==> src/rtl/wb_ctrl_sp_io.sv <==
// Write-back controller: decodes WB fields into RF writes, owns SP with bound checks, IN port and buffered OUT FIFO.
// Latency: decode/RF write/handshakes are combinational (0 cycles); SP, FIFO and FSM state update on the next rising edge.
// Backpressure: wb_stall holds the pipeline while IN has no data or OUT FIFO is full with no pop; FIFO pops continue while stalled.
module wb_ctrl_sp_io #(
    parameter int                 DATA_W    = 8,
    parameter int                 OUT_DEPTH = 4,
    parameter logic [DATA_W-1:0]  SP_INIT   = 8'hFF,
    parameter logic [DATA_W-1:0]  STACK_LO  = 8'h80,
    parameter logic [DATA_W-1:0]  STACK_HI  = 8'hFF,
    localparam int                LVL_W     = $clog2(OUT_DEPTH + 1)
) (
    input  logic              clk,
    input  logic              rst,
    input  logic              wb_valid,
    input  logic [3:0]        opcode,
    input  logic [1:0]        ra_wb,
    input  logic [1:0]        rb_wb,
    input  logic [DATA_W-1:0] wb_data,
    output logic              wb_stall,
    output logic              rf_we,
    output logic [1:0]        rf_waddr,
    output logic [DATA_W-1:0] rf_wdata,
    output logic [DATA_W-1:0] sp_q,
    output logic              stk_err,
    input  logic              in_valid,
    input  logic [DATA_W-1:0] in_data,
    output logic              in_ready,
    output logic              out_valid,
    output logic [DATA_W-1:0] out_data,
    input  logic              out_ready,
    output logic [LVL_W-1:0]  out_level
);

    localparam int PTR_W = (OUT_DEPTH > 1) ? $clog2(OUT_DEPTH) : 1;

    typedef enum logic {RUN = 1'b0, IN_WAIT = 1'b1} state_t;

    state_t state_q, state_d;

    logic [DATA_W-1:0] fifo_mem [OUT_DEPTH];
    logic [PTR_W-1:0]  rd_ptr_q, wr_ptr_q;
    logic              fifo_full;
    logic              fifo_push, fifo_pop;
    logic              is_in, is_out;
    logic              sp_dec, sp_inc;

    // Sub-op classification of the WB instruction, used by stall and FSM logic.
    always_comb begin
        is_in  = wb_valid && (opcode == 4'd7) && (ra_wb == 2'd3);
        is_out = wb_valid && (opcode == 4'd7) && (ra_wb == 2'd2);
    end

    assign fifo_full = (out_level == LVL_W'(OUT_DEPTH));
    assign out_valid = (out_level != '0);
    assign out_data  = fifo_mem[rd_ptr_q];
    assign fifo_pop  = out_valid && out_ready;

    // FSM state register.
    always_ff @(posedge clk) begin
        if (rst) state_q <= RUN;
        else     state_q <= state_d;
    end

    // Next state: park in IN_WAIT while an IN waits for data; leave on data or when the instruction goes away.
    always_comb begin
        state_d = state_q;
        case (state_q)
            RUN:     if (is_in && !in_valid)  state_d = IN_WAIT;
            IN_WAIT: if (!is_in || in_valid)  state_d = RUN;
            default: state_d = RUN;
        endcase
    end

    // Outputs: stall generation, handshakes, RF write decode and SP/FIFO requests for completing instructions.
    always_comb begin
        wb_stall  = 1'b0;
        in_ready  = 1'b0;
        rf_we     = 1'b0;
        rf_waddr  = 2'd0;
        rf_wdata  = '0;
        sp_dec    = 1'b0;
        sp_inc    = 1'b0;
        fifo_push = 1'b0;
        if (wb_valid) begin
            wb_stall = (is_in && !in_valid) || (is_out && fifo_full && !out_ready);
            if (!wb_stall) begin
                case (opcode)
                    4'd1, 4'd2, 4'd3, 4'd4, 4'd5, 4'd8, 4'd10: begin
                        rf_we    = 1'b1;
                        rf_waddr = ra_wb;
                        rf_wdata = wb_data;
                    end
                    4'd6, 4'd12: begin
                        if (ra_wb < 2'd2) begin
                            rf_we    = 1'b1;
                            rf_waddr = rb_wb;
                            rf_wdata = wb_data;
                        end
                    end
                    4'd13: begin
                        rf_we    = 1'b1;
                        rf_waddr = rb_wb;
                        rf_wdata = wb_data;
                    end
                    4'd7: begin
                        case (ra_wb)
                            2'd0: sp_dec = 1'b1;
                            2'd1: begin
                                rf_we    = 1'b1;
                                rf_waddr = rb_wb;
                                rf_wdata = wb_data;
                                sp_inc   = 1'b1;
                            end
                            2'd2: fifo_push = 1'b1;
                            default: begin
                                in_ready = 1'b1;
                                rf_we    = 1'b1;
                                rf_waddr = rb_wb;
                                rf_wdata = in_data;
                            end
                        endcase
                    end
                    4'd11: begin
                        if (ra_wb == 2'd1)      sp_dec = 1'b1;
                        else if (ra_wb != 2'd0) sp_inc = 1'b1;
                    end
                    default: ;
                endcase
            end
        end
    end

    // Stack pointer: an RF write to R3 reloads SP and overrides inc/dec; bound hits freeze SP and set the sticky error.
    always_ff @(posedge clk) begin
        if (rst) begin
            sp_q    <= SP_INIT;
            stk_err <= 1'b0;
        end else if (rf_we && (rf_waddr == 2'd3)) begin
            sp_q <= rf_wdata;
        end else if (sp_dec) begin
            if (sp_q == STACK_LO) stk_err <= 1'b1;
            else                  sp_q    <= sp_q - DATA_W'(1);
        end else if (sp_inc) begin
            if (sp_q == STACK_HI) stk_err <= 1'b1;
            else                  sp_q    <= sp_q + DATA_W'(1);
        end
    end

    // OUT FIFO pointers and occupancy; push into a full FIFO is only issued together with a pop.
    always_ff @(posedge clk) begin
        if (rst) begin
            rd_ptr_q  <= '0;
            wr_ptr_q  <= '0;
            out_level <= '0;
        end else begin
            if (fifo_push)
                wr_ptr_q <= (wr_ptr_q == PTR_W'(OUT_DEPTH - 1)) ? '0 : wr_ptr_q + PTR_W'(1);
            if (fifo_pop)
                rd_ptr_q <= (rd_ptr_q == PTR_W'(OUT_DEPTH - 1)) ? '0 : rd_ptr_q + PTR_W'(1);
            case ({fifo_push, fifo_pop})
                2'b10:   out_level <= out_level + LVL_W'(1);
                2'b01:   out_level <= out_level - LVL_W'(1);
                default: ;
            endcase
        end
    end

    // OUT FIFO storage; contents need no reset since occupancy gates visibility.
    always_ff @(posedge clk) begin
        if (fifo_push) fifo_mem[wr_ptr_q] <= wb_data;
    end

endmodule

==> config.mk <==
export PLATFORM = ihp-sg13g2
export DESIGN_NAME = wb_ctrl_sp_io
export DESIGN_NICKNAME = d
export VERILOG_FILES = /design/src/rtl/wb_ctrl_sp_io.sv
export SDC_FILE = /design/constraint.sdc
export NUM_CORES = 1
export LEC_CHECK = 0
export BUFFER_PORTS_ARGS = -buffer_cell sg13g2_buf_2
export CAP_MARGIN = 20
export CORE_MARGIN = 20
export CORE_UTILIZATION = 51
export DETAILED_ROUTE_END_ITERATION = 8
export GPL_TIMING_DRIVEN = 0
export PLACE_DENSITY = 0.87
export SLEW_MARGIN = 20
export SYNTH_ARGS = -nofsm -noshare
export SYNTH_HDL_FRONTEND = slang
export SYNTH_SLANG_ARGS = --single-unit
==> constraint.sdc <==
create_clock -name clk -period 1.15 [get_ports clk]
set_input_delay 0.0575 -clock clk [delete_from_list [all_inputs] [get_ports clk]]
set_output_delay 0.0575 -clock clk [all_outputs]
set_load 0.01 [all_outputs]
Word-level counts from Yosys, hierarchy flattened
Memories as Yosys holds them, arrays and structs flattened. A register that Yosys moved wholly into a read port is not among the register bits.
Cells that the tools add are included.

operators by class
  reduce and logical (&&, ||, !) cells = 25
  bitwise gates (word level) = 1
  shift operators = 0
  order comparisons = 1
  equality and inequality tests = 26
  add/subtract/negate cells = 6
  div/mod/pow operators = 0
  multiplexer cells = 50
  $mul = 0

operators with widths
  operator                                           number
  two-way mux 8 bit                                  8
  two-way mux 1 bit                                  27
  one-hot mux 8 bit (3 select lines)                 1
  == test 4 bit (second input constant)              5
  == test 4 x 3 -> 1 bit (second input constant)     4
  == test 8 bit (second input constant)              2
  two-way mux 2 bit                                  8
  one-hot mux 8 bit (2 select lines)                 1
  == test 2 bit (second input constant)              6
  adder 8 x 1 -> 8 bit (second input constant)       1
  == test 4 x 2 -> 1 bit (second input constant)     2
  logical AND 1 bit                                  8
  one-hot mux 2 bit (4 select lines)                 1
  nonzero test 2 bit                                 4
  OR reduction 8 bit                                 1
  subtractor 8 x 1 -> 8 bit (second input constant)  1
  OR reduction 7 bit                                 1
  inequality test 3 bit (second input constant)      2
  one-hot mux 3 bit (2 select lines)                 1
  nonzero test 3 bit                                 2
  adder 2 x 1 -> 2 bit (second input constant)       2
  == test 2 x 1 -> 1 bit (second input constant)     2
  == test 4 x 1 -> 1 bit (second input constant)     1
  one-hot mux 1 bit (2 select lines)                 2
  14 further kinds                                   16

word-level totals
  latch bits = 0
  logic and storage cells = 115
  bits in read-only memories = 0
  bits in registers = 16
  input bits = 29
  output and inout port bits = 34
  memory bits (writable) = 32
  memories = 1

memories
  name      depth  bits a word  rd ports  clocked after Yosys merged registers in  write ports  RTL line  source
  fifo_mem  4      8            1         1                                        1            40        logic [DATA_W-1:0] fifo_mem [OUT_DEPTH];

Logic depth before layout (Yosys ltp)
Gate-level depths: netlist (run 1).

  depth in word-level cells = 12
  depth in mapped cells = 9
  depth with buffers taken out = 6

Least setup slack after synthesis (run 1)
Ideal clock, no wire load.

  kind = flip-flop to flip-flop
  start = reg out_level[1]
  end = reg sp_q[4]
  setup slack = -0.092 ns
  period minus slack after synthesis = 1.242 ns
  cell stages (with the launch flop) = 9
  data required time = 1.012 ns
  arrival = 1.104 ns
  cell sequence = dfrbpq_1 -> buf_1 -> or4_1 -> a22oi_1 -> a221oi_1 -> buf_2 -> and2_1 -> buf_4 -> a221oi_1

between the ends
  word-level cells in the longest chain between the ends = 10
  elaborated cells on any way between the ends = 22
  classes of those cells = eq/ne (4); mux (12); reduce/logical (6)

RTL lines
  what                                                                   RTL line  source
  from (decl)                                                            31        output logic [LVL_W-1:0] out_level
  from (signal assigned)                                                 161       2'b10: out_level <= out_level + LVL_W'(1);
  from (signal assigned)                                                 162       2'b01: out_level <= out_level - LVL_W'(1);
  == test 3 bit (*)                                                      53        assign fifo_full = (out_level == LVL_W'(OUT_DEPTH));
  logical AND 1 bit (*) (2 in a row)                                     85        wb_stall = (is_in && !in_valid) || (is_out && fifo_full && !out_ready);
  logical OR 1 bit (*)                                                   85
  two-way mux 2 bit                                                      86        if (!wb_stall) begin
  two-way mux 2 bit                                                      84        if (wb_valid) begin
  == test 2 bit                                                          138       end else if (rf_we && (rf_waddr == 2'd3)) begin
  logical AND 1 bit                                                      138
  inequality test 3 bit (no line) or nonzero test 3 bit (tied branches)  --
  AND reduction 3 bit (no line)                                          --
  to (signal assigned)                                                   139       sp_q <= rf_wdata;
  to (signal assigned)                                                   142       else sp_q <= sp_q - DATA_W'(1);
  to (signal assigned)                                                   145       else sp_q <= sp_q + DATA_W'(1);
  to (decl)                                                              23        output logic [DATA_W-1:0] sp_q,

Every way passes the cells marked *; elsewhere a longest branch is shown, timed or not.
A chain may end at the register's enable or synchronous reset.

Worst setup path in the final report (run 1)
  start = reg out_level[0]
  end = reg sp_q[4]

Same word-level chain as after synthesis.

==> results.cfg, run 1 <==
[placed_design]
portBuffers = 59
gp_congestion = 0.5193
dpl.hpwl_um = 9074
post-place-ws_ns = -0.5015

[detailed_routing]
drc_errors = 0
wl_metal3_um = 5172
vias = 2730
wire_per_inst_um = 26.19
viasPerCell = 5.961
dr.pass1.iters = 4
wl_metal4_um = 416
wl_metal2_um = 6404
drtIter0Drc = 182
drt-total-wl_um = 11990
ant_nets = 0

[power]
power.leakage_nw = 240.9
finalPower_mw = 3.606
pwr_density_cell_nw_per_um2 = 506.3
irDropWorstVdd_mv = 4.859

[timing]
setup_viol = 30
drv_fanout = 0
max_slew_margin_pct = 88.96
fin_worst_skew_ns = 0.005758
fin_ws_ns = -0.1652
finalMaxSlewViolations = 0
tightest_slew_ns = 0.2767
period_minus_slack_ns = 1.315
rsz0062_at_grt = yes
hold_viol = 0
max_clock_freq_ghz = 0.7604
totalNegativeSetupSlack_ns = -2.309
period_share_pct = 114.4

[floorplan]
ioPinCount = 63
nWellTaps = 0
die_w_um = 143.7
fp-row-count = 26
core_area_um2 = 10140
fp.dieArea_um2 = 20640
initial_core_util_pct = 54.03
die-height_um = 143.7

[global_route]
antenna_found_initial = 0
grt_pass1_wl_um = 18380
grt_usage_pct = 7.987
grt_max_degree = 9
metal3_usage_pct = 12.36
use_metal2_pct = 20.49
grt_pass1_vias = 2745
grt-ovfl-total = 0
grt_busiest_layer = Metal2
use_metal4_pct = 0.04579

[critical_path]
r2r_cells = 9
regToRegSetupSlack_ns = -0.17
path_class = register to register
cp_data_arrival_time_ns = 1.41
critPathLaunchType = register
slowest_delay_ns = 0.20
endpoint_kind = register
r2r_end = sp_q[4]
cpMaxStageDelayCell = dfrbpq_2
critPathMaxFanout = 8
startpoint = out_level[0]
worstPathCellList = nand2b_1 -> or4_1 -> a22oi_1 -> buf_2 -> a221oi_1 -> buf_2 -> and2_1 -> buf_8 -> a221oi_1
cp.required_ns = 1.24
r2r_start = out_level[0]

[synthesis]
synth_cell_types = 38
syn_area_um2 = 5479
ys_seq_elements = 50
yosys-top-cells-area = dfrbpq_1 45%, mux2_1 12%, mux4_1 5.6%, a22oi_1 3.4%, nor2_1 2.9%
ys_seq_area_share_pct = 44.71
synth_largest_area_cell = dfrbpq_1
synthCells = 303
synth_top_area_share_pct = 44.71
post-synth-top-count-cell = dfrbpq_1
syn_avg_cell_area_um2 = 18.08
yosys_warnings = 1
synth_ff_type = dfrbpq_1
synthTopCellsByCount = 50 x dfrbpq_1, 36 x mux2_1, 22 x nor2_1, 17 x a22oi_1, 17 x nand2_1

[status]
outcome = complete, but fails checks
violations = setup timing

[min_path]
holdPathEnd = fifo_mem[2][7]
hp-class = primary input to register
hold_start = wb_data[7]
min_path_cells = 2

[clock_network]
cts_tree = built
clk_latency_ns = 0.23
cts_sinks = 50
cts_max_level = 3
cts_root_buf = buf_4
cts.clk_slew.worst_paths_ns = 0.05
cts_buffers = 9
clockBufferDepth = 2

[final_layout]
area_growth_pct = 29.97
drive_gt1_share_pct = 30.35
layout.nets = 483
n_fill_cell = 455
n_antenna_cell = 0

[run]
drv_cap = 0
[registers in the layout, indices dropped and copies added (netlist names), named ones only]
| register | flops |
|---|---|
| fifo_mem | 32 |
| rd_ptr_q | 2 |
| wr_ptr_q | 2 |
| stk_err | 1 |
| out_level | 3 |
| sp_q | 8 |
[placed cells by master, fill, tap and decap left out, types with 3 or more instances in the layout]
cell	n
nor3_1	6
nand2_1	17
a21oi_1	6
a21o_1	3
nand3b_1	4
and2_1	9
or3_1	3
or2_1	3
a21oi_2	5
mux4_1	8
o21ai_1	16
a22oi_1	17
or2_2	3
mux2_1	36
dfrbpq_2	7
nor2_2	10
nand2b_1	9
and3_1	5
xor2_1	4
buf_8	11
dfrbpq_1	43
inv_1	17
buf_2	73
a221oi_1	6
nor4_2	4
nand4_1	5
buf_1	16
nor2_1	13
nand3_1	8
nor3_2	4
nor2b_1	7
xnor2_1	3
buf_4	14
tiehi	50
[cell families (layout without fill, tap and decap cells)]
family	after synthesis	count (layout)	synth area share, %
muxes	44	44	17.49
and+or+nand+nor	120	120	20.76
DFF	50	50	44.71
buffers and inverters	28	134	4.934
other	1	50	0.1325
xor gates and xnor gates	7	7	1.855
AOI/OAI and AO/OA	53	53	10.12
[through the flow]
stage / cells / instance area (um2) / util [%] / hold WS (ns)
global route: 458 / 7122 / 70.21 / 0.03304
CTS: 456 / 6993 / 68.94 / 0.03960
global placement: 411 / 6401 / 63.11 / 0.2852
finish: 458 / 7122 / 70.21 / 0.05408
detailed placement: 422 / 6481 / 63.90 / 0.2917
floorplan: 352 / 5866 / - / 0.1867
[worst max-delay path: cells and delay by family, from the launching register on]
family / cells / cell delay [ns]
AO/OA/AOI/OAI: 3 / 0.29
buffers and inverters: 3 / 0.34
flip-flops: 1 / 0.20
AND/OR/NAND/NOR: 3 / 0.36
[area by class of cell]
type	count	area, um2	area share, %
multi-input cells	224	2865	40.23
clock inverters	6	32.66	0.4586
repair buffers	95	997.9	14.01
flip-flops and latches	50	2462	34.57
tie cells	50	362.9	5.096
clock buffers	9	130.6	1.834
inverters	12	67.13	0.9427
plain buffers	12	203.2	2.854
[worst max path at each step]
stage	end	slack (ns)	depth (start not counted)
6_report	sp_q[4]	-0.17	9
5_1_grt	sp_q[6]	-0.26	9
4_1_cts	sp_q[6]	-0.12	9
3_5_place_dp	fifo_mem[1][2]	-0.50	11
3_3_place_gp	fifo_mem[0][4]	-0.33	6
2_1_floorplan	sp_q[4]	-0.03	8
[power breakdown]
group          total [mW]  internal [mW]  switching [mW]
Combinational       0.494          0.240           0.255
Sequential           2.41           2.38          0.0302
Clock               0.702          0.305           0.397
[timing repair]
action                                  CTS  global route
pin swaps                                 9             6
gates resized for setup                  39            19
endpoints found under the setup margin   62            63
hold buffers                              0             0
setup buffers                            22             3
[routing by layer]
layer,vias to the layer above,part of all wire [%]
Metal5,-,0
Metal4,0,3.5
Metal2,1237,53
Metal3,94,43
Metal1,1399,-
No activity file was read; power rests on OpenSTA's default activity.
==> run 2: changes to the inputs <==
--- a/config.mk
+++ b/config.mk
@@ -11,7 +11,7 @@
 export CORE_UTILIZATION = 51
 export DETAILED_ROUTE_END_ITERATION = 8
 export GPL_TIMING_DRIVEN = 0
-export PLACE_DENSITY = 0.87
+export PLACE_DENSITY = 0.78
 export SLEW_MARGIN = 20
 export SYNTH_ARGS = -nofsm -noshare
 export SYNTH_HDL_FRONTEND = slang
==> run 2 against run 1 <==
Compared with the run above:
- sequential power is essentially flat
- final cell count fell by 1.5%
- worst hold slack worse by 0.0097 ns
- the run still ends with setup timing unresolved
- combinational power fell by 2%
- sequential cell count unchanged
- critical endpoint unchanged
- wire length shrank 5.4%
- final area down 3.2%
==> results.cfg, run 2 (synthesis results as in run 1) <==
[critical_path]
r2r_cells = 9
worstPathCellList = nand2b_1 -> or4_1 -> a22oi_1 -> buf_2 -> a221oi_1 -> buf_2 -> and2_1 -> buf_8 -> a221oi_1
cpMaxStageDelayCell = dfrbpq_2
slowest_delay_ns = 0.20
cp_data_arrival_time_ns = 1.41
cp.required_ns = 1.25
critPathLaunchType = register
endpoint_kind = register
path_class = register to register
critPathMaxFanout = 8
regToRegSetupSlack_ns = -0.16

[clock_network]
cts_sinks = 50
cts_max_level = 3
cts.clk_slew.worst_paths_ns = 0.06
cts_buffers = 9
cts_tree = built
cts.hold.buffers_added = 0
clockBufferDepth = 2
clk_latency_ns = 0.24
cts_root_buf = buf_4

[final_layout]
regMostFlops = fifo_mem
n_fill_cell = 487
largest_register_ffs = 32
final_core_util_pct = 67.94
final_cell_mix = 67 x buf_2, 50 x tiehi, 44 x dfrbpq_1
final_common_cell = buf_2
area_growth_pct = 25.76
drive_gt1_share_pct = 26.61
layout.nets = 476
n_antenna_cell = 0
instances_no_fill = 451
reg_top3 = fifo_mem x32, sp_q x8, out_level x3
stdcell_area_um2 = 6891

[timing]
finalMaxSlewViolations = 0
fin_ws_ns = -0.1597
timing.hold.ws_ns = 0.04442
tightest_slew_ns = 0.2643
setup_viol = 44
totalNegativeSetupSlack_ns = -3.095
fin_worst_skew_ns = 0.009784
period_minus_slack_ns = 1.310
max_slew_margin_pct = 89.46
max_clock_freq_ghz = 0.7636
drv_fanout = 0
period_share_pct = 113.9
hold_viol = 0
rsz0062_at_grt = yes

[detailed_routing]
drc_errors = 0
wire_per_inst_um = 25.16
drtIter0Drc = 171
viasPerCell = 5.758
drt-total-wl_um = 11350
ant_nets = 0
dr.pass1.iters = 4
vias = 2597

[global_route]
antenna_found_initial = 0
grt-ovfl-total = 0
grt_pass1_vias = 2746
grt_pass1_wl_um = 17130
grt_max_degree = 9
grt_usage_pct = 7.513

[status]
outcome = complete, but fails checks
violations = setup timing

[power]
pwr_density_cell_nw_per_um2 = 522.8
power.leakage_nw = 245.7
irDropWorstVdd_mv = 5.332
finalPower_mw = 3.602

[min_path]
min_path_cells = 2
hp-class = primary input to register

[run]
drv_cap = 0

[placed_design]
post-place-ws_ns = -0.4621
placed_cells = 422
gp_congestion = 0.5109
portBuffers = 59
dpl.hpwl_um = 8762
placed_cell_area_um2 = 6481

[floorplan]
initial_core_util_pct = 54.03
die-height_um = 143.7
ioPinCount = 63
nWellTaps = 0
fp-row-count = 26
die_w_um = 143.7
core_area_um2 = 10140
fp.dieArea_um2 = 20640
## run 2: final timing paths
check                      start             end
setup / recovery    out_level[0]         sp_q[4]
hold / removal        wb_data[6]  fifo_mem[0][6]
hold reg to reg   fifo_mem[0][3]  fifo_mem[0][3]
setup reg to reg    out_level[0]         sp_q[4]
## run 2: critical path: cells and delay by family (launching register included)
kind | cells | cell delay (ns)
DFF | 1 | 0.20
AOI/OAI and AO/OA | 3 | 0.29
buffers and inverters | 3 | 0.34
and+or+nand+nor | 3 | 0.36
## run 2: repair_timing
item                                    in CTS  in global routing
pin swaps                                    5                  3
setup buffers                               15                  3
endpoints found under the setup margin      62                 46
resized for setup                           25                  9
## run 2: layout make-up
| type | count | area, um2 | share of cell area, % |
|---|---|---|---|
| plain buffers | 13 | 194.1 | 2.817 |
| repair buffers | 87 | 820.1 | 11.90 |
| tie cells | 50 | 362.9 | 5.266 |
| clock inverters | 6 | 32.66 | 0.4739 |
| multi-input cells | 224 | 2825 | 41.00 |
| flip-flops and latches | 50 | 2460 | 35.70 |
| inverters | 12 | 65.32 | 0.9479 |
| clock buffers | 9 | 130.6 | 1.896 |
## run 2: where the power goes
part           internal [mW]  switching [mW]
registers               2.38          0.0299
clock network          0.305           0.404
logic                  0.235           0.249
total                   2.92           0.684
## run 2: layer usage
metal	GRT usage [%]	part of all wire [%]	wire, um
Metal2	17.88	52	5926
Metal3	12.71	45	5116
Metal4	0.02289	2.6	298
Metal5	0	0.053	6
==> run 3: changes to the inputs <==
--- a/config.mk
+++ b/config.mk
@@ -11,6 +11,7 @@
 export CORE_UTILIZATION = 51
 export DETAILED_ROUTE_END_ITERATION = 8
 export GPL_TIMING_DRIVEN = 0
+export HOLD_SLACK_MARGIN = 0.12
 export PLACE_DENSITY = 0.78
 export SLEW_MARGIN = 20
 export SYNTH_ARGS = -nofsm -noshare
==> run 3 against run 2 <==
Compared with the run above:
- the run still ends with setup timing unresolved
- first-iteration DRC count rose by 5.3%
- non-clock buffer count rose by 16
- die area did not move
- clock-buffer cell count did not move
- worst setup slack barely moved
- clock skew fell by 0.00054 ns
- final cell count rose by 3.5%
- power rose by 0.88%
- via count rose by 3.0%
- critical path type unchanged
- largest cell class unchanged
- largest power group unchanged
==> results.cfg, run 3 (synthesis results as in run 1) <==
[final_layout]
instances_no_fill = 467
seq_area_um2 = 2460
n_antenna_cell = 0
stdcell_area_um2 = 7152
area_growth_pct = 30.53
final_common_cell = buf_2
n_fill_cell = 465
layout.nets = 492
largest_register_ffs = 32
final_cell_mix = 67 x buf_2, 50 x tiehi, 44 x dfrbpq_1
reg_top3 = fifo_mem x32, sp_q x8, out_level x3
drive_gt1_share_pct = 25.70
multi_input_area_um2 = 2825
regMostFlops = fifo_mem
final_core_util_pct = 70.52

[floorplan]
die_w_um = 143.7
fp.dieArea_um2 = 20640
nWellTaps = 0
ioPinCount = 63
initial_core_util_pct = 54.03
core_area_um2 = 10140
die-height_um = 143.7
fp-row-count = 26

[detailed_routing]
drc_errors = 0
wl_metal3_um = 5188
wl_metal2_um = 6074
ant_nets = 0
wl_metal4_um = 419
wire_per_inst_um = 25.02
drt-total-wl_um = 11680
drtIter0Drc = 180
dr.pass1.iters = 4
vias = 2676
viasPerCell = 5.730

[critical_path]
cp_data_arrival_time_ns = 1.41
slowest_delay_ns = 0.20
critPathLaunchType = register
path_delay_family = simple AND/OR/NAND/NOR gates
path_buf_inv = 3
critPathMaxFanout = 8
cp.required_ns = 1.25
endpoint_kind = register
regToRegSetupSlack_ns = -0.16
cpMaxStageDelayCell = dfrbpq_2
worstPathCellList = nand2b_1 -> or4_1 -> a22oi_1 -> buf_2 -> a221oi_1 -> buf_2 -> and2_1 -> buf_8 -> a221oi_1
path_class = register to register

[timing]
rsz0062_at_grt = yes
max_clock_freq_ghz = 0.7634
max_slew_margin_pct = 89.55
drv_fanout = 0
tightest_slew_ns = 0.2621
hold_viol = 0
period_minus_slack_ns = 1.310
totalNegativeSetupSlack_ns = -3.059
finalMaxSlewViolations = 0
period_share_pct = 113.9
setup_viol = 44
fin_ws_ns = -0.1600
timing.hold.ws_ns = 0.1208
fin_worst_skew_ns = 0.009243

[power]
comb_power_share_pct = 14.2
irDropWorstVdd_mv = 5.429
swShare_pct = 18.89
power.leakage_nw = 235.9
p_sw_mw = 0.6865
finalPower_mw = 3.634
p_int_mw = 2.948
power_frac_seq_pct = 66.3
pwr_density_cell_nw_per_um2 = 508.1
power.share.clock_pct = 19.5

[global_route]
grt_pass1_vias = 2828
grt_max_degree = 9
grt_pass1_wl_um = 17810
grt_usage_pct = 7.793
grt-ovfl-total = 0
antenna_found_initial = 0

[status]
violations = setup timing
outcome = complete, but fails checks

[clock_network]
clockBufferDepth = 2
cts.clk_slew.worst_paths_ns = 0.06
cts_tree = built
cts_max_level = 3
cts_root_buf = buf_4
clk_latency_ns = 0.24
cts_sinks = 50
cts_buffers = 9

[placed_design]
gp_congestion = 0.5109
post-place-ws_ns = -0.4621
dpl.hpwl_um = 8762
portBuffers = 59
placed_cells = 422
placed_cell_area_um2 = 6481

[min_path]
hp-class = primary input to register

[run]
drv_cap = 0
[run 3: changes by cell type in the layout (fill, tap and decap cells not counted)]
cell and delta:
dlygate4sd3_1 +16
[run 3: routing by layer]
layer	GRT usage (%)	vias up	part of all wire, %
Metal5	0	-	0
Metal1	-	1420	-
Metal4	0.02289	0	3.6
Metal3	12.92	72	44
Metal2	18.89	1184	52
[run 3: power by group through the flow]
| stage | registers (mW) | logic [mW] | clock network [mW] |
|---|---|---|---|
| floorplan | 2.43 | 0.276 | 0 |
| global placement | 2.44 | 0.429 | 0 |
| detailed placement | 2.44 | 0.444 | 0 |
| CTS | 2.41 | 0.504 | 0.726 |
| global route | 2.41 | 0.563 | 0.790 |
| finish | 2.41 | 0.518 | 0.708 |
[run 3: tightest hold or removal path, cell delays in order]
cell      delay [ns]
buf_2           0.06
a22oi_1         0.11
a221oi_1        0.11
[run 3: area by class of cell]
cell class,count,area share [%]
buffer,13,2.714
multi-input combinational,224,39.50
sequential,50,34.40
clock buffer,9,1.826
inverter,12,0.9132
clock inverter,6,0.4566
timing repair buffer,103,15.12
tie,50,5.074
[run 3: repair_timing]
item | 4_1_cts | 5_1_grt
gates resized for setup | 25 | 9
endpoints found under the hold margin | 41 | 0
hold buffers | 16 | 0
endpoints found under the setup margin | 62 | 46
pin swaps | 5 | 3
setup buffers | 15 | 3
[run 3: path summary, 6_finish.rpt]
check	from	to	depth (start not counted)
max reg2reg	out_level[0]	sp_q[4]	9
min	in_data[4]	sp_q[4]	3
max	out_level[0]	sp_q[4]	9
min reg2reg	fifo_mem[0][3]	fifo_mem[0][3]	1
